## src/rtl/axi4lite_pkg.sv

```systemverilog
// Shared definitions for the AXI4-Lite master/slave pair and the request arbiter
// in front of the master: arbiter states, default widths and response codes.
package axi4lite_pkg;

    typedef enum logic [1:0] {
        ST_IDLE  = 2'b00,
        ST_ISSUE = 2'b01,
        ST_WAIT  = 2'b10,
        ST_RESP  = 2'b11
    } arb_state_e;

    localparam int DEF_ADDR_W = 2;
    localparam int DEF_DATA_W = 8;

    localparam logic [1:0] RESP_OKAY   = 2'b00;
    localparam logic [1:0] RESP_SLVERR = 2'b10;

endpackage

```

## src/rtl/axi4lite_req_arbiter_if.sv

```systemverilog
// Requester-side and master-side signals of the request arbiter. The slave modport
// is the arbiter's view; the master modport is the view of the surrounding system.
interface axi4lite_req_arbiter_if
    import axi4lite_pkg::*;
#(
    parameter int NREQ   = 2,
    parameter int ADDR_W = DEF_ADDR_W,
    parameter int DATA_W = DEF_DATA_W
);
    logic [NREQ-1:0]        req_valid;
    logic [NREQ-1:0]        req_write;
    logic [NREQ*ADDR_W-1:0] req_addr;
    logic [NREQ*DATA_W-1:0] req_wdata;
    logic [NREQ-1:0]        req_ready;
    logic [NREQ-1:0]        rsp_valid;
    logic [DATA_W-1:0]      rsp_rdata;
    logic                   rsp_err;
    logic                   busy;
    logic                   mst_start_write;
    logic                   mst_start_read;
    logic [ADDR_W-1:0]      mst_write_addr;
    logic [ADDR_W-1:0]      mst_read_addr;
    logic [DATA_W-1:0]      mst_wdata;
    logic [DATA_W-1:0]      mst_rdata;
    logic                   mst_done;

    modport slave (
        input  req_valid, req_write, req_addr, req_wdata, mst_rdata, mst_done,
        output req_ready, rsp_valid, rsp_rdata, rsp_err, busy,
               mst_start_write, mst_start_read, mst_write_addr, mst_read_addr, mst_wdata
    );

    modport master (
        output req_valid, req_write, req_addr, req_wdata, mst_rdata, mst_done,
        input  req_ready, rsp_valid, rsp_rdata, rsp_err, busy,
               mst_start_write, mst_start_read, mst_write_addr, mst_read_addr, mst_wdata
    );

endinterface

```

## src/rtl/rr_grant_picker.sv

```systemverilog
// Combinational round-robin pick: first set req_valid bit at or above rr_ptr,
// wrapping at NREQ, returned as a one-hot grant plus its index.
module rr_grant_picker #(
    parameter int NREQ  = 2,
    parameter int IDX_W = 1
) (
    input  logic [NREQ-1:0]  req_valid,
    input  logic [IDX_W-1:0] rr_ptr,
    output logic [NREQ-1:0]  grant,
    output logic [IDX_W-1:0] idx,
    output logic             any
);
    logic [NREQ-1:0]  grant_s;
    logic [IDX_W-1:0] idx_s;
    logic [IDX_W-1:0] cand_s;
    logic             found_s;
    logic             hit_s;

    // Scan candidates in priority order; the first hit locks out the rest.
    always_comb begin
        grant_s = '0;
        idx_s   = '0;
        cand_s  = '0;
        found_s = 1'b0;
        hit_s   = 1'b0;
        for (int i = 0; i < NREQ; i++) begin
            cand_s          = IDX_W'((int'(rr_ptr) + i) % NREQ);
            hit_s           = !found_s && req_valid[cand_s];
            grant_s[cand_s] = grant_s[cand_s] | hit_s;
            idx_s           = hit_s ? cand_s : idx_s;
            found_s         = found_s | hit_s;
        end
    end

    assign grant = grant_s;
    assign idx   = idx_s;
    assign any   = found_s;

endmodule

```

## src/rtl/axi4lite_req_arbiter.sv

```systemverilog
// Round-robin arbiter sharing one AXI4-Lite master command port among NREQ requesters.
// Optional WAIT watchdog with rsp_err reporting: define AXI4LITE_ARB_TIMEOUT_EN.
module axi4lite_req_arbiter
    import axi4lite_pkg::*;
#(
    parameter int NREQ           = 2,
    parameter int ADDR_W         = DEF_ADDR_W,
    parameter int DATA_W         = DEF_DATA_W,
    parameter int TIMEOUT_CYCLES = 64
) (
    input logic                   clk,
    input logic                   rst_n,
    axi4lite_req_arbiter_if.slave bus
);
    localparam int IDX_W = (NREQ > 1) ? $clog2(NREQ) : 1;

    arb_state_e        state_r;
    logic [IDX_W-1:0]  rr_ptr_r;
    logic [IDX_W-1:0]  gnt_idx_r;
    logic [NREQ-1:0]   gnt_oh_r;
    logic              cmd_write_r;
    logic [NREQ-1:0]   req_ready_r;
    logic [NREQ-1:0]   rsp_valid_r;
    logic [DATA_W-1:0] rsp_rdata_r;
    logic              rsp_err_r;
    logic              busy_r;
    logic              mst_start_write_r;
    logic              mst_start_read_r;
    logic [ADDR_W-1:0] mst_addr_r;
    logic [DATA_W-1:0] mst_wdata_r;

    logic [NREQ-1:0]   pick_grant_s;
    logic [IDX_W-1:0]  pick_idx_s;
    logic              pick_any_s;

`ifdef AXI4LITE_ARB_TIMEOUT_EN
    localparam int TMO_W = ($clog2(TIMEOUT_CYCLES + 1) > 8) ? $clog2(TIMEOUT_CYCLES + 1) : 8;
    logic [TMO_W-1:0]  tmo_cnt_r;
`endif

    rr_grant_picker #(
        .NREQ  (NREQ),
        .IDX_W (IDX_W)
    ) u_picker (
        .req_valid (bus.req_valid),
        .rr_ptr    (rr_ptr_r),
        .grant     (pick_grant_s),
        .idx       (pick_idx_s),
        .any       (pick_any_s)
    );

    // Arbiter FSM; every output is a register, pulses default low each cycle.
    always_ff @(posedge clk or negedge rst_n) begin
        if (!rst_n) begin
            state_r           <= ST_IDLE;
            rr_ptr_r          <= '0;
            gnt_idx_r         <= '0;
            gnt_oh_r          <= '0;
            cmd_write_r       <= 1'b0;
            req_ready_r       <= '0;
            rsp_valid_r       <= '0;
            rsp_rdata_r       <= '0;
            rsp_err_r         <= 1'b0;
            busy_r            <= 1'b0;
            mst_start_write_r <= 1'b0;
            mst_start_read_r  <= 1'b0;
            mst_addr_r        <= '0;
            mst_wdata_r       <= '0;
`ifdef AXI4LITE_ARB_TIMEOUT_EN
            tmo_cnt_r         <= '0;
`endif
        end else begin
            req_ready_r       <= '0;
            rsp_valid_r       <= '0;
            mst_start_write_r <= 1'b0;
            mst_start_read_r  <= 1'b0;
            case (state_r)
                ST_IDLE: begin
                    if (pick_any_s) begin
                        // Start pulse and address become visible together during ISSUE.
                        gnt_idx_r         <= pick_idx_s;
                        gnt_oh_r          <= pick_grant_s;
                        req_ready_r       <= pick_grant_s;
                        cmd_write_r       <= bus.req_write[pick_idx_s];
                        mst_start_write_r <= bus.req_write[pick_idx_s];
                        mst_start_read_r  <= !bus.req_write[pick_idx_s];
                        mst_addr_r        <= bus.req_addr[pick_idx_s*ADDR_W +: ADDR_W];
                        mst_wdata_r       <= bus.req_wdata[pick_idx_s*DATA_W +: DATA_W];
                        busy_r            <= 1'b1;
                        state_r           <= ST_ISSUE;
                    end else begin
                        state_r <= ST_IDLE;
                    end
                end
                ST_ISSUE: begin
`ifdef AXI4LITE_ARB_TIMEOUT_EN
                    tmo_cnt_r <= '0;
`endif
                    state_r   <= ST_WAIT;
                end
                ST_WAIT: begin
                    if (bus.mst_done) begin
                        rsp_valid_r <= gnt_oh_r;
                        rsp_rdata_r <= cmd_write_r ? {DATA_W{1'b0}} : bus.mst_rdata;
                        rsp_err_r   <= 1'b0;
                        state_r     <= ST_RESP;
                    end
`ifdef AXI4LITE_ARB_TIMEOUT_EN
                    else if (tmo_cnt_r == TMO_W'(TIMEOUT_CYCLES - 1)) begin
                        rsp_valid_r <= gnt_oh_r;
                        rsp_rdata_r <= '0;
                        rsp_err_r   <= 1'b1;
                        state_r     <= ST_RESP;
                    end else begin
                        tmo_cnt_r <= tmo_cnt_r + TMO_W'(1);
                    end
`else
                    else begin
                        state_r <= ST_WAIT;
                    end
`endif
                end
                ST_RESP: begin
                    rr_ptr_r <= (gnt_idx_r == IDX_W'(NREQ - 1)) ? {IDX_W{1'b0}} : gnt_idx_r + IDX_W'(1);
                    busy_r   <= 1'b0;
                    state_r  <= ST_IDLE;
                end
                default: begin
                    busy_r  <= 1'b0;
                    state_r <= ST_IDLE;
                end
            endcase
        end
    end

    assign bus.req_ready       = req_ready_r;
    assign bus.rsp_valid       = rsp_valid_r;
    assign bus.rsp_rdata       = rsp_rdata_r;
    assign bus.rsp_err         = rsp_err_r;
    assign bus.busy            = busy_r;
    assign bus.mst_start_write = mst_start_write_r;
    assign bus.mst_start_read  = mst_start_read_r;
    assign bus.mst_write_addr  = mst_addr_r;
    assign bus.mst_read_addr   = mst_addr_r;
    assign bus.mst_wdata       = mst_wdata_r;

endmodule

```

## src/flat_wrapper.sv

```systemverilog
// flat-port wrapper written by rule: the top's interface ports become plain ports
module axi4lite_req_arbiter_flat import axi4lite_pkg::*;
#(
    parameter int NREQ           = 2,
    parameter int ADDR_W         = DEF_ADDR_W,
    parameter int DATA_W         = DEF_DATA_W,
    parameter int TIMEOUT_CYCLES = 64
)
  (clk, rst_n, bus_req_valid, bus_req_write, bus_req_addr, bus_req_wdata, bus_mst_rdata, bus_mst_done, bus_req_ready, bus_rsp_valid, bus_rsp_rdata, bus_rsp_err, bus_busy, bus_mst_start_write, bus_mst_start_read, bus_mst_write_addr, bus_mst_read_addr, bus_mst_wdata);
  axi4lite_req_arbiter_if #(.NREQ(NREQ), .ADDR_W(ADDR_W), .DATA_W(DATA_W)) bus_i ();
  input logic clk;
  input logic rst_n;
  input wire logic [$bits(bus_i.req_valid)-1:0] bus_req_valid;
  input wire logic [$bits(bus_i.req_write)-1:0] bus_req_write;
  input wire logic [$bits(bus_i.req_addr)-1:0] bus_req_addr;
  input wire logic [$bits(bus_i.req_wdata)-1:0] bus_req_wdata;
  input wire logic [$bits(bus_i.mst_rdata)-1:0] bus_mst_rdata;
  input wire logic [$bits(bus_i.mst_done)-1:0] bus_mst_done;
  output wire logic [$bits(bus_i.req_ready)-1:0] bus_req_ready;
  output wire logic [$bits(bus_i.rsp_valid)-1:0] bus_rsp_valid;
  output wire logic [$bits(bus_i.rsp_rdata)-1:0] bus_rsp_rdata;
  output wire logic [$bits(bus_i.rsp_err)-1:0] bus_rsp_err;
  output wire logic [$bits(bus_i.busy)-1:0] bus_busy;
  output wire logic [$bits(bus_i.mst_start_write)-1:0] bus_mst_start_write;
  output wire logic [$bits(bus_i.mst_start_read)-1:0] bus_mst_start_read;
  output wire logic [$bits(bus_i.mst_write_addr)-1:0] bus_mst_write_addr;
  output wire logic [$bits(bus_i.mst_read_addr)-1:0] bus_mst_read_addr;
  output wire logic [$bits(bus_i.mst_wdata)-1:0] bus_mst_wdata;
  assign bus_i.req_valid = bus_req_valid;
  assign bus_i.req_write = bus_req_write;
  assign bus_i.req_addr = bus_req_addr;
  assign bus_i.req_wdata = bus_req_wdata;
  assign bus_i.mst_rdata = bus_mst_rdata;
  assign bus_i.mst_done = bus_mst_done;
  assign bus_req_ready = bus_i.req_ready;
  assign bus_rsp_valid = bus_i.rsp_valid;
  assign bus_rsp_rdata = bus_i.rsp_rdata;
  assign bus_rsp_err = bus_i.rsp_err;
  assign bus_busy = bus_i.busy;
  assign bus_mst_start_write = bus_i.mst_start_write;
  assign bus_mst_start_read = bus_i.mst_start_read;
  assign bus_mst_write_addr = bus_i.mst_write_addr;
  assign bus_mst_read_addr = bus_i.mst_read_addr;
  assign bus_mst_wdata = bus_i.mst_wdata;
  axi4lite_req_arbiter #(.NREQ(NREQ), .ADDR_W(ADDR_W), .DATA_W(DATA_W), .TIMEOUT_CYCLES(TIMEOUT_CYCLES)) u_core (.clk(clk), .rst_n(rst_n), .bus(bus_i));
endmodule
```

## config.mk

```make
export PLATFORM = asap7
export DESIGN_NAME = axi4lite_req_arbiter_flat
export DESIGN_NICKNAME = d
export VERILOG_FILES = /design/src/rtl/axi4lite_pkg.sv /design/src/rtl/axi4lite_req_arbiter_if.sv /design/src/rtl/rr_grant_picker.sv /design/src/rtl/axi4lite_req_arbiter.sv /design/src/flat_wrapper.sv
export SDC_FILE = /design/constraint.sdc
export NUM_CORES = 1
export LEC_CHECK = 0
export ABC_AREA = 1
export BUFFER_PORTS_ARGS = -buffer_cell BUFx2_ASAP7_75t_R
export CORE_MARGIN = 1
export CORE_UTILIZATION = 56
export CORNER = WC
export CTS_BUF_LIST = BUFx4_ASAP7_75t_R BUFx8_ASAP7_75t_R
export DETAILED_ROUTE_END_ITERATION = 7
export PLACE_DENSITY = 0.92
export SLEW_MARGIN = 20
export SYNTH_ARGS = -nofsm -noshare
export SYNTH_HDL_FRONTEND = slang
export SYNTH_SLANG_ARGS = --single-unit
```

## constraint.sdc

```tcl
# times in ps, capacitances in fF
create_clock -name clk -period 470 [get_ports clk]
set_input_delay 70.5 -clock clk [delete_from_list [all_inputs] [get_ports clk]]
set_output_delay 70.5 -clock clk [all_outputs]
set_load 5 [all_outputs]
```

### Word level (Yosys, flattened, before mapping)

Index checks and enable logic that the tools add are counted.

* magnitude comparators: 5
* add/subtract/negate cells: 2
* eq/ne operators: 4
* shift-type cells: 2
* reductions and logical operators: 10
* muxes and demuxes: 31
* bitwise operators: 4
* div/mod/pow operators: 0
* multipliers: 0

Operators with widths (number)
* two-way mux 1 bit: 21
* variable part select 16 x 5 -> 8 bit: 1
* two-way mux 2 bit: 4
* two-way mux 8 bit: 1
* one-hot mux 2 bit (4 select lines): 1
* less-than comparator 1 x 2 -> 1 bit, second input constant: 3
* AND reduction 2 bit: 3
* == test 2 bit, second input constant: 2
* variable part select 4 x 3 -> 2 bit: 1
* logical AND 1 bit: 3
* bitwise OR 1 bit: 3
* adder 1 bit, second input constant: 2
* AND 2 bit: 1
* bitwise mux 2 bit: 1
* demux 1 bit (select 1 bit): 2
* == test 2 x 1 -> 1 bit, second input constant: 1
* greater-or-equal comparator 1 bit, second input constant: 2
* logical NOT 1 bit: 2
* logical NOT 2 bit: 1
* != test 2 x 1 -> 1 bit, second input constant: 1
* one-hot mux 1 bit (2 select lines): 1
* nonzero test 2 bit: 1

* logic and storage cells: 71
* memories kept: 0
* bits in latches: 0
* register bits after elaboration: 32
* output and inout port bits: 28
* bits in read-only memories: 0
* RAM bits: 0

### Longest topological paths before layout

Gate-level depths: netlist (run 1).

* depth after elaboration: 11
* gate-level depth with buffers: 6

### By module

Synthesis (run 1) repeated with hierarchy kept, for this count alone.

* cell total of the unflattened synthesis: 212
* area total of the unflattened synthesis: 27.600 um2

By module, submodules not included
* axi4lite_req_arbiter: cells an instance 205, area each 27.046 um2, instances 1
* rr_grant_picker: cells an instance 7, area each 0.554 um2, instances 1

### Least setup slack after synthesis (run 1)

OpenSTA, ideal clock, no wires.

* path kind: reg2reg
* from: register u_core.state_r[1]
* to: register u_core.mst_addr_r[0], in the netlist u_core.bus.mst_read_addr[0]
* buffers on the path: 1
* library setup time: 37.2 ps
* cell stages (with the launch flop): 7
* period minus slack after synthesis: 324.1 ps
* path slack: 145.9 ps
* data arrival time: 286.9 ps
* cell sequence: DFFASRHQNx1 > NAND2x2 > NOR2x2 > INVx3 > BUFx12f > NAND2x1 > OAI21x1

* longest elaborated chain between the ends: 2

Ends and longest elaborated chain
* start, declared: line axi4lite_req_arbiter.sv:17 `arb_state_e state_r;`
* start signal, assigned: line axi4lite_req_arbiter.sv:55 `state_r <= ST_IDLE;`
* start signal, assigned: line axi4lite_req_arbiter.sv:90 `state_r <= ST_ISSUE;`
* start signal, assigned: line axi4lite_req_arbiter.sv:92 `state_r <= ST_IDLE;`
* logical NOT 2 bit: line axi4lite_req_arbiter.sv:77 `case (state_r)`
* AND reduction 2 bit (no source line)
* end signal, assigned: line axi4lite_req_arbiter.sv:87 `mst_addr_r <= bus.req_addr[pick_idx_s*ADDR_W +: ADDR_W];`
* end, declared: line axi4lite_req_arbiter.sv:29 `logic [ADDR_W-1:0] mst_addr_r;`

Every way passes these cells.
A chain may end at the register's enable or synchronous reset.

### Worst setup path in the final report (run 1)

* from: register u_core.state_r[1]
* to: register u_core.mst_wdata_r[4], in the netlist u_core.bus.mst_wdata[4]

* longest elaborated chain between the ends: 2

Ends and longest elaborated chain
* logical NOT 2 bit: line axi4lite_req_arbiter.sv:77
* AND reduction 2 bit (no source line)
* end signal, assigned: line axi4lite_req_arbiter.sv:88 `mst_wdata_r <= bus.req_wdata[pick_idx_s*DATA_W +: DATA_W];`
* end, declared: line axi4lite_req_arbiter.sv:30 `logic [DATA_W-1:0] mst_wdata_r;`

Every way passes these cells.

==> impl_metrics.env, run 1 <==
export IMPL_outcome="complete, no violations"
export IMPL_grtUsageTotal_pct=8.00
export IMPL_routed_via_density=5.13
export IMPL_layout_drive_gt1_share_pct=34.5
export IMPL_grt_pass1_vias=1592
export IMPL_insertion_delay_ps=76
export IMPL_critical_path_slowest_cell="DFFASRHQNx1"
export IMPL_fin_crit_ps=352
export IMPL_async_reset_ff_share_pct=100
export IMPL_synth_area_top_cells="DFFASRHQNx1 (51%), OAI21x1 (11%), NOR2x1 (7.6%), NAND2x1 (6.5%), INVx1 (6.1%)"
export IMPL_die_area_um2=70.7
export IMPL_ys_seq_elements=31
export IMPL_finalClockSkew_ps=3.53
export IMPL_power_density_nw_per_um2=11000
export IMPL_wl_per_cell_um=1.33
export IMPL_final_common_cell="BUFx2"
export IMPL_htree_levels=2
export IMPL_cp_end_kind="flop"
export IMPL_tightest_slew_ps=206
export IMPL_tns_ps=0
export IMPL_critPathMaxFanout=10
export IMPL_arrival_ps=399
export IMPL_grt_start_max_net_pins=32
export IMPL_cp_slowest_stage_delay_ps=116
export IMPL_hold_viol=0
export IMPL_die_w_um=8.41
export IMPL_p_leak_nw=260
export IMPL_drc=0
export IMPL_start_util_pct=58.1
export IMPL_maxCapViolations=0
export IMPL_cts_sinks=31
export IMPL_fp_dieH_um=8.41
export IMPL_synth_top_area_share_pct=51.1
export IMPL_yosysSeqAreaShare_pct=51.1
export IMPL_dp_hpwl_um=322
export IMPL_clock_path_buffers=2
export IMPL_postRouteAntennaNets=0
export IMPL_num_antenna_cells=0
export IMPL_core_area_um2=39.6
export IMPL_fill_cells=214
export IMPL_setup_viol=0
export IMPL_netlist_area_um2=23.0
export IMPL_report_final_slew_viol_count=0
export IMPL_max_vdd_ir_drop_uv=3670
export IMPL_crit_path_start_kind="flop"
export IMPL_num_io_pins=63
export IMPL_hp_class="input port to flop"
export IMPL_cp_num_buf_inv=1
export IMPL_synth_ff_type="DFFASRHQNx1"
export IMPL_routed_wl_um=400
export IMPL_synth_cells=163
export IMPL_rows=23
export IMPL_rsz0062_at_grt="no"
export IMPL_root_buffer="BUFx4"
export IMPL_cts_tree="done"
export IMPL_avgSynthCellArea_um2=0.141
export IMPL_path_common_cell="OAI21x1"
export IMPL_layout_nets=291
export IMPL_cp_required_ps=517
export IMPL_crit_path_cell_trace="NAND2x2 -> NOR2x2 -> BUFx2 -> OAI21x1 -> OAI21x1"
export IMPL_syn2layout_area_growth_pct=30.8
export IMPL_firstDrtPassIters=3
export IMPL_clkTransAtPathRegs_ps=28
export IMPL_drt_initial_drc_count=16
export IMPL_cp_top_family="flip-flops"
export IMPL_io_buffers=61
export IMPL_timing_final_crit_share_pct=75.0
export IMPL_grt_pass1_wl_um=699
export IMPL_place_congestion=0.509
export IMPL_cts_made_buffers=5
export IMPL_synth_distinct_cells=22
export IMPL_overflow=0
export IMPL_max_slew_margin_pct=35.5
export IMPL_fmax_mhz=2840
export IMPL_yosys_area_top_type="DFFASRHQNx1"
export IMPL_power_uw=330
export IMPL_worstSetupPathType="flop to flop"
export IMPL_synth_warnings=1
export IMPL_cts_hold_buf=0
export IMPL_layout_common_cells="BUFx2 (63), INVx1 (32), DFFASRHQNx1 (31), TIEHIx1 (31), OAI21x1 (22)"
export IMPL_cts_setup_buffers=0
export IMPL_ctsResizeCount=0
export IMPL_route_vias_total=1545
-- cell families after synthesis --
logic type | count (synthesis) | share of synthesized area [%]
buffers and inverters | 41 | 10.0
other | 2 | 0.380
flip-flops | 31 | 51.1
AO/OA/AOI/OAI | 35 | 16.7
AND/OR/NAND/NOR | 54 | 21.9
-- cell usage after synthesis (2+ instances only) --
cell	instances
BUFx3	2
NAND2x1	17
OR2x2	2
DFFASRHQNx1	31
AO21x1	10
OAI21x1	22
NOR2x2	3
INVx1	32
AND2x2	10
BUFx2	3
NOR2x1	20
-- state kept, by name, indices dropped and copies added (netlist names) --
name,cells
u_core.bus.mst_start_read,1
u_core.bus.req_ready,2
u_core.rr_ptr_r,1
u_core.gnt_oh_r,2
u_core.bus.rsp_valid,2
u_core.cmd_write_r,1
u_core.state_r,2
u_core.bus.rsp_rdata,8
u_core.bus.mst_start_write,1
u_core.bus.mst_read_addr,2
u_core.bus.busy,1
u_core.bus.mst_wdata,8
-- worst paths after layout --
kind	startpoint	endpoint	slack (ps)	depth (start not counted)
worst max-delay path	u_core.state_r[1]	u_core.bus.mst_wdata[4]	118	5
worst min-delay path	bus_req_wdata[3]	u_core.bus.mst_wdata[3]	23	3
worst max register to register	u_core.state_r[1]	u_core.bus.mst_wdata[4]	118	5
worst min register to register	u_core.gnt_oh_r[0]	u_core.gnt_oh_r[0]	85	1
max in group asynchronous	rst_n	u_core.bus.mst_read_addr[0]	396	1
min in group asynchronous	rst_n	u_core.bus.rsp_rdata[3]	30	1
-- cell type report --
cell class / count / area [um^2] / share of cell area, %
sequential: 31 / 11.8 / 39.1
multi-input combinational: 89 / 8.86 / 29.5
tie: 32 / 1.40 / 4.65
tap: 46 / 1.34 / 4.46
clock buffer: 6 / 0.612 / 2.03
timing repair buffer: 63 / 4.59 / 15.3
inverter: 34 / 1.53 / 5.09
-- worst register-to-register path: cells and delay by family, from the launching register on --
| family | cells | stage delay [ps] |
|---|---|---|
| DFF | 1 | 116 |
| buffers and inverters | 1 | 78 |
| and+or+nand+nor | 2 | 71 |
| AOI/OAI and AO/OA | 2 | 58 |
-- per-stage QoR --
stage / area [um^2] / std cells / util [%] / setup WS, ps / hold WS (ps)
after global placement: 29.5 / 295 / 74.5 / 121 / 85.8
after floorplan: 24.3 / 193 / - / 146 / 42.3
after detailed placement: 29.5 / 295 / 74.5 / 116 / 85.9
after global routing: 30.1 / 301 / 76.1 / 103 / 22.1
after CTS: 30.1 / 301 / 76.1 / 118 / 23.1
final: 30.1 / 301 / 76.1 / 118 / 23.3
-- report_power, final --
group / leakage (nW) / internal [mW] / total (mW) / switching [mW]
clock: 9.90 / 0.0179 / 0.0362 / 0.0182
sequential: 69.8 / 0.0990 / 0.116 / 0.0168
combinational: 180 / 0.0654 / 0.178 / 0.112
total: 260 / 0.182 / 0.330 / 0.147
-- per-layer routing --
layer / vias to the layer above / global-route usage (%) / routed length [um]
M1: 634 / - / -
M2: 770 / 15.1 / 128
M4: 26 / 6.00 / 70
M7: - / 0 / 0
M5: 0 / 3.91 / 23
M3: 115 / 14.9 / 177
M6: 0 / 0 / 0
Power figures use the tool's default switching activity.
==> inputs of run 2 (changes only) <==
--- a/config.mk
+++ b/config.mk
@@ -5,14 +5,14 @@
 export SDC_FILE = /design/constraint.sdc
 export NUM_CORES = 1
 export LEC_CHECK = 0
-export ABC_AREA = 1
+export ABC_AREA = 0
 export BUFFER_PORTS_ARGS = -buffer_cell BUFx2_ASAP7_75t_R
 export CORE_MARGIN = 1
-export CORE_UTILIZATION = 56
+export CORE_UTILIZATION = 53
 export CORNER = WC
 export CTS_BUF_LIST = BUFx4_ASAP7_75t_R BUFx8_ASAP7_75t_R
 export DETAILED_ROUTE_END_ITERATION = 7
-export PLACE_DENSITY = 0.92
+export PLACE_DENSITY = 0.87
 export SLEW_MARGIN = 20
 export SYNTH_ARGS = -nofsm -noshare
 export SYNTH_HDL_FRONTEND = slang
==> constraint.sdc (replaced) <==
# times in ps, capacitances in fF
create_clock -name clk -period 340 [get_ports clk]
set_input_delay 51 -clock clk [delete_from_list [all_inputs] [get_ports clk]]
set_output_delay 51 -clock clk [all_outputs]
set_load 5 [all_outputs]
==> impl_metrics.env, run 2 <==
export IMPL_outcome="complete, no violations"
export IMPL_fin_crit_ps=308
export IMPL_maxCapViolations=0
export IMPL_use_m3_pct=12.3
export IMPL_cp_end_kind="flop"
export IMPL_layout_drive_gt1_share_pct=49.2
export IMPL_yosysSeqAreaShare_pct=49.4
export IMPL_grt_pass1_wl_um=700
export IMPL_wl_per_cell_um=1.40
export IMPL_firstDrtPassIters=3
export IMPL_root_buffer="BUFx4"
export IMPL_synth_common_cells="DFFASRHQNx1 (31), INVx1 (29), OA21x2 (21)"
export IMPL_die_w_um=8.70
export IMPL_drt_initial_drc_count=22
export IMPL_multi_input_area_um2=9.39
export IMPL_netlist_area_um2=23.8
export IMPL_clock_path_buffers=2
export IMPL_async_reset_ff_share_pct=100
export IMPL_cts_made_buffers=5
export IMPL_max_slew_margin_pct=37.3
export IMPL_routed_via_density=5.57
export IMPL_fill_cells=247
export IMPL_report_final_slew_viol_count=0
export IMPL_cts_tree="done"
export IMPL_synth_most_common_cell="DFFASRHQNx1"
export IMPL_num_antenna_cells=0
export IMPL_busiest_layer="M2"
export IMPL_num_io_pins=63
export IMPL_timing_final_crit_share_pct=90.5
export IMPL_rsz0062_at_grt="no"
export IMPL_worstSetupPathType="flop to flop"
export IMPL_critPathMaxFanout=12
export IMPL_overflow=0
export IMPL_route_vias_total=1704
export IMPL_die_area_um2=75.6
export IMPL_io_buffers=61
export IMPL_pre_cts_ws_ps=9.92
export IMPL_final_common_cell="BUFx2"
export IMPL_hp_class="input port to asynchronous set/reset pin"
export IMPL_ys_seq_elements=31
export IMPL_rows=24
export IMPL_avgSynthCellArea_um2=0.145
export IMPL_crit_path_start_kind="flop"
export IMPL_cts_sinks=31
export IMPL_synth_ff_type="DFFASRHQNx1"
export IMPL_synth_cells=164
export IMPL_fp_dieH_um=8.70
export IMPL_synth_distinct_cells=22
export IMPL_finalClockSkew_ps=4.08
export IMPL_ff_latch_area_um2=11.8
export IMPL_drc=0
export IMPL_tns_ps=0
export IMPL_arrival_ps=356
export IMPL_core_area_um2=43.0
export IMPL_p_leak_nw=276
export IMPL_fmax_mhz=3250
export IMPL_max_vdd_ir_drop_uv=3410
export IMPL_clkTransAtPathRegs_ps=29
export IMPL_fin_ws_ps=32.1
export IMPL_layout_nets=292
export IMPL_grt_use_m4_pct=3.46
export IMPL_place_congestion=0.505
export IMPL_m2_usage_pct=15.1
export IMPL_syn2layout_area_growth_pct=30.6
export IMPL_insertion_delay_ps=76
export IMPL_cp_required_ps=388
export IMPL_setup_viol=0
export IMPL_grtUsageTotal_pct=7.24
export IMPL_cts_hold_buf=0
export IMPL_grt_pass1_vias=1681
export IMPL_htree_levels=2
export IMPL_grt_start_max_net_pins=32
export IMPL_yosys_area_top_type="DFFASRHQNx1"
export IMPL_postRouteAntennaNets=0
export IMPL_hold_viol=0
export IMPL_tightest_slew_ps=201
export IMPL_routed_wl_um=427
export IMPL_power_density_nw_per_um2=15400
export IMPL_synth_warnings=1
export IMPL_synth_top_area_share_pct=49.4
export IMPL_synth_area_top_cells="DFFASRHQNx1 (49%), OA21x2 (9.0%), OA22x2 (6.1%), OAI21x1 (5.4%), INVx1 (5.3%)"
export IMPL_start_util_pct=55.2
export IMPL_dp_hpwl_um=337
export IMPL_layout_common_cells="BUFx2 (68), DFFASRHQNx1 (31), TIEHIx1 (31)"
run 2: cell count changes in the layout (fill, tap and decap cells not counted), moves of 3 or more:
cell and change:
AO21x1 -7, NOR2x1 -19, OAI21x1 -11, NOR2x2 -3
OA22x2 +10, OR3x1 +8, OA21x2 +20, BUFx2 +5
INVx1 -3, NAND2x1 -4
run 2: metrics by stage:
stage          cells  instance area [um^2]  util, %  hold WS, ps  power [mW]
3_3_place_gp     298                  30.2     70.2         96.4       0.422
4_1_cts          306                  31.0     72.0         9.70       0.480
6_report         306                  31.0     72.1         6.92       0.478
2_1_floorplan    194                  25.1        -         22.8       0.377
3_5_place_dp     298                  30.2     70.2         97.5       0.425
5_1_grt          306                  31.0     72.1         10.4       0.495
run 2: worst max-delay path, stage by stage (launching register included):
cell         delay (ps)
DFFASRHQNx1          94
BUFx2                59
AND2x2               48
OAI21x1              23
OA31x2               55
run 2: power breakdown:
part	internal, mW	total, mW	switching, mW
sequential	0.142	0.157	0.0149
clock	0.0294	0.0556	0.0262
combinational	0.114	0.265	0.151
total	0.286	0.478	0.192
run 2: layer usage:
layer / part of all wire (%) / wire [um] / vias up
M1: - / - / 673
M2: 34 / 145 / 861
M3: 44 / 189 / 115
M4: 11 / 47 / 51
M5: 10 / 44 / 4
M6: 0 / 0 / 0
M7: 0 / 0 / -
run 2: final timing paths:
kind,endpoint,start,slack (ps),cells past startpoint
max in group asynchronous,u_core.bus.mst_wdata[4],rst_n,287,1
min in group clk,u_core.bus.req_ready[1],bus_req_valid[1],12,2
worst min-delay path,u_core.bus.rsp_rdata[4],rst_n,7,1
worst max-delay path,u_core.cmd_write_r,u_core.state_r[1],32,4
worst max register to register,u_core.cmd_write_r,u_core.state_r[1],32,4
worst min register to register,u_core.bus.rsp_valid[0],u_core.gnt_oh_r[0],97,2
run 2: final cells by class:
type	instances	area share (%)
clock buffers	7	2.30
clock inverters	1	0.188
inverters	29	4.09
multi-input cells	89	30.3
flip-flops and latches	31	37.9
well taps	48	4.51
tie cells	32	4.51
repair buffers	69	16.3
run 2: kinds of logic (layout without fill, tap and decap cells):
group           count (synthesis)  in the layout  synth area share [%]
compound gates                 48             48                  23.6
buf+inv                        42            106                  10.9
simple gates                   40             40                  15.0
flops                          31             31                  49.4
other cells                     2             32                 0.368
xor+xnor                        1              1                 0.675
run 2: repair_timing:
| item | in CTS | in global routing |
|---|---|---|
| endpoints found under the setup margin | 0 | 1 |
| gates resized for setup | 0 | 1 |
| setup buffers | 0 | 0 |
==> inputs of run 3 (changes only) <==
--- a/config.mk
+++ b/config.mk
@@ -12,7 +12,8 @@
 export CORNER = WC
 export CTS_BUF_LIST = BUFx4_ASAP7_75t_R BUFx8_ASAP7_75t_R
 export DETAILED_ROUTE_END_ITERATION = 7
-export PLACE_DENSITY = 0.87
+export PLACE_DENSITY = 0.91
+export REMOVE_ABC_BUFFERS = 1
 export SLEW_MARGIN = 20
 export SYNTH_ARGS = -nofsm -noshare
 export SYNTH_HDL_FRONTEND = slang
==> impl_metrics.env, run 3 (synthesis results as in run 2) <==
export IMPL_outcome="complete, no violations"
export IMPL_clkTransAtPathRegs_ps=30
export IMPL_io_buffers=61
export IMPL_power_density_nw_per_um2=15500
export IMPL_grt_start_max_net_pins=32
export IMPL_cts_hold_buf=0
export IMPL_final_util_pct=72.1
export IMPL_layout_drive_gt1_share_pct=49.2
export IMPL_tightest_slew_ps=206
export IMPL_die_area_um2=75.6
export IMPL_syn2layout_area_growth_pct=30.6
export IMPL_cts_made_buffers=5
export IMPL_p_leak_nw=277
export IMPL_final_common_cell="BUFx2"
export IMPL_crit_path_start_kind="flop"
export IMPL_postRouteAntennaNets=0
export IMPL_r2r_start="u_core.state_r[0]"
export IMPL_worstSetupPathType="flop to flop"
export IMPL_crit_path_cell_trace="OA211x2 -> BUFx3 -> OAI21x1 -> OA22x2"
export IMPL_grtUsageTotal_pct=7.88
export IMPL_drc=0
export IMPL_fp_dieH_um=8.70
export IMPL_placed_area_um2=30.2
export IMPL_cp_slowest_stage_delay_ps=96
export IMPL_num_antenna_cells=0
export IMPL_drt_initial_drc_count=17
export IMPL_arrival_ps=358
export IMPL_layout_common_cells="BUFx2 (67), DFFASRHQNx1 (31), TIEHIx1 (31)"
export IMPL_reg2reg_depth=4
export IMPL_rsz0062_at_grt="no"
export IMPL_finalClockSkew_ps=4.97
export IMPL_fill_cells=231
export IMPL_ctsResizeCount=0
export IMPL_routed_via_density=5.95
export IMPL_report_final_slew_viol_count=0
export IMPL_overflow=0
export IMPL_grt_pass1_wl_um=747
export IMPL_grt_pass1_vias=1761
export IMPL_cp_end_kind="flop"
export IMPL_clock_path_buffers=2
export IMPL_die_w_um=8.70
export IMPL_setup_viol=0
export IMPL_rows=24
export IMPL_critical_path_slowest_cell="DFFASRHQNx1"
export IMPL_cp_depth=4
export IMPL_cp_num_buf_inv=1
export IMPL_core_area_um2=43.0
export IMPL_firstDrtPassIters=2
export IMPL_instances_no_fill=306
export IMPL_route_vias_total=1820
export IMPL_wl_per_cell_um=1.52
export IMPL_fmax_mhz=3240
export IMPL_num_io_pins=63
export IMPL_layout_nets=292
export IMPL_max_slew_margin_pct=35.7
export IMPL_hp_class="input port to asynchronous set/reset pin"
export IMPL_dp_hpwl_um=368
export IMPL_routed_wl_um=465
export IMPL_worstSetupEndpoint="u_core.bus.mst_wdata[1]"
export IMPL_fin_crit_ps=309
export IMPL_place_inst=298
export IMPL_cp_startpoint="u_core.state_r[0]"
export IMPL_cts_sinks=31
export IMPL_rrSetupSlack_ps=31
export IMPL_pre_cts_ws_ps=34.4
export IMPL_fin_area_um2=31.0
export IMPL_cp_required_ps=389
export IMPL_max_vdd_ir_drop_uv=3370
export IMPL_root_buffer="BUFx4"
export IMPL_place_congestion=0.501
export IMPL_htree_levels=2
export IMPL_cts_tree="done"
export IMPL_cts_setup_buffers=0
export IMPL_insertion_delay_ps=77
export IMPL_critPathMaxFanout=14
export IMPL_cp_top_family="compound AO/OA/AOI/OAI gates"
export IMPL_maxCapViolations=0
export IMPL_fin_ws_ps=31.3
export IMPL_start_util_pct=55.2
export IMPL_hold_viol=0
export IMPL_timing_rr_end="u_core.bus.mst_wdata[1]"
export IMPL_timing_final_crit_share_pct=90.8
export IMPL_tns_ps=0
[run 3: cell types whose count changed in the layout (fill, tap and decap cells not counted)]
| cell | change |
|---|---|
| INVx3 | +1 |
| BUFx2 | -1 |
| BUFx8 | +1 |
| AND2x2 | +1 |
| BUFx3 | +1 |
| AND2x4 | -1 |
| BUFx4 | -2 |
[run 3: worst min-delay path by stage]
stage | endpoint | slack (ps) | cells past startpoint
after floorplan | u_core.bus.busy | 23 | 0
after detailed placement | u_core.bus.req_ready[1] | 98 | 2
after CTS | u_core.bus.mst_wdata[7] | 10 | 1
final | u_core.bus.mst_wdata[7] | 8 | 1
after global placement | u_core.bus.req_ready[1] | 97 | 2
after global routing | u_core.bus.mst_wdata[7] | 10 | 1
[run 3: report_power, final]
part	total [mW]	leakage, nW	internal, mW	switching (mW)
logic	0.265	188	0.114	0.152
clock network	0.0585	13.3	0.0300	0.0285
registers	0.158	75.5	0.142	0.0156
total	0.482	277	0.286	0.196
[run 3: routing by layer]
layer  wire (um)  vias to the layer above  track usage (%)
M4            41                       52             3.13
M5            55                        0             6.50
M2           138                      962             14.1
M1             -                      673                -
M3           228                      133             15.3
M7             0                        -                0
M6             0                        0                0
[run 3: stage by stage]
stage	hold slack, ps	power [mW]
2_1_floorplan	22.8	0.357
3_3_place_gp	97.0	0.421
3_5_place_dp	97.6	0.425
4_1_cts	9.54	0.483
5_1_grt	9.69	0.498
6_report	7.54	0.482
[run 3: final cells by class]
class | instances | area (um^2) | share of cell area, %
clock buffers | 6 | 0.685 | 2.21
clock inverters | 2 | 0.131 | 0.423
inverters | 29 | 1.27 | 4.09
multi-input cells | 89 | 9.33 | 30.1
flip-flops and latches | 31 | 11.8 | 37.9
well taps | 48 | 1.40 | 4.51
tie cells | 32 | 1.40 | 4.51
repair buffers | 69 | 5.06 | 16.3
[run 3: worst register-to-register path, delay by kind of cell (launching register included)]
kind	cells	stage delay, ps
buffers and inverters	1	54
DFF	1	96
AOI/OAI and AO/OA	3	132
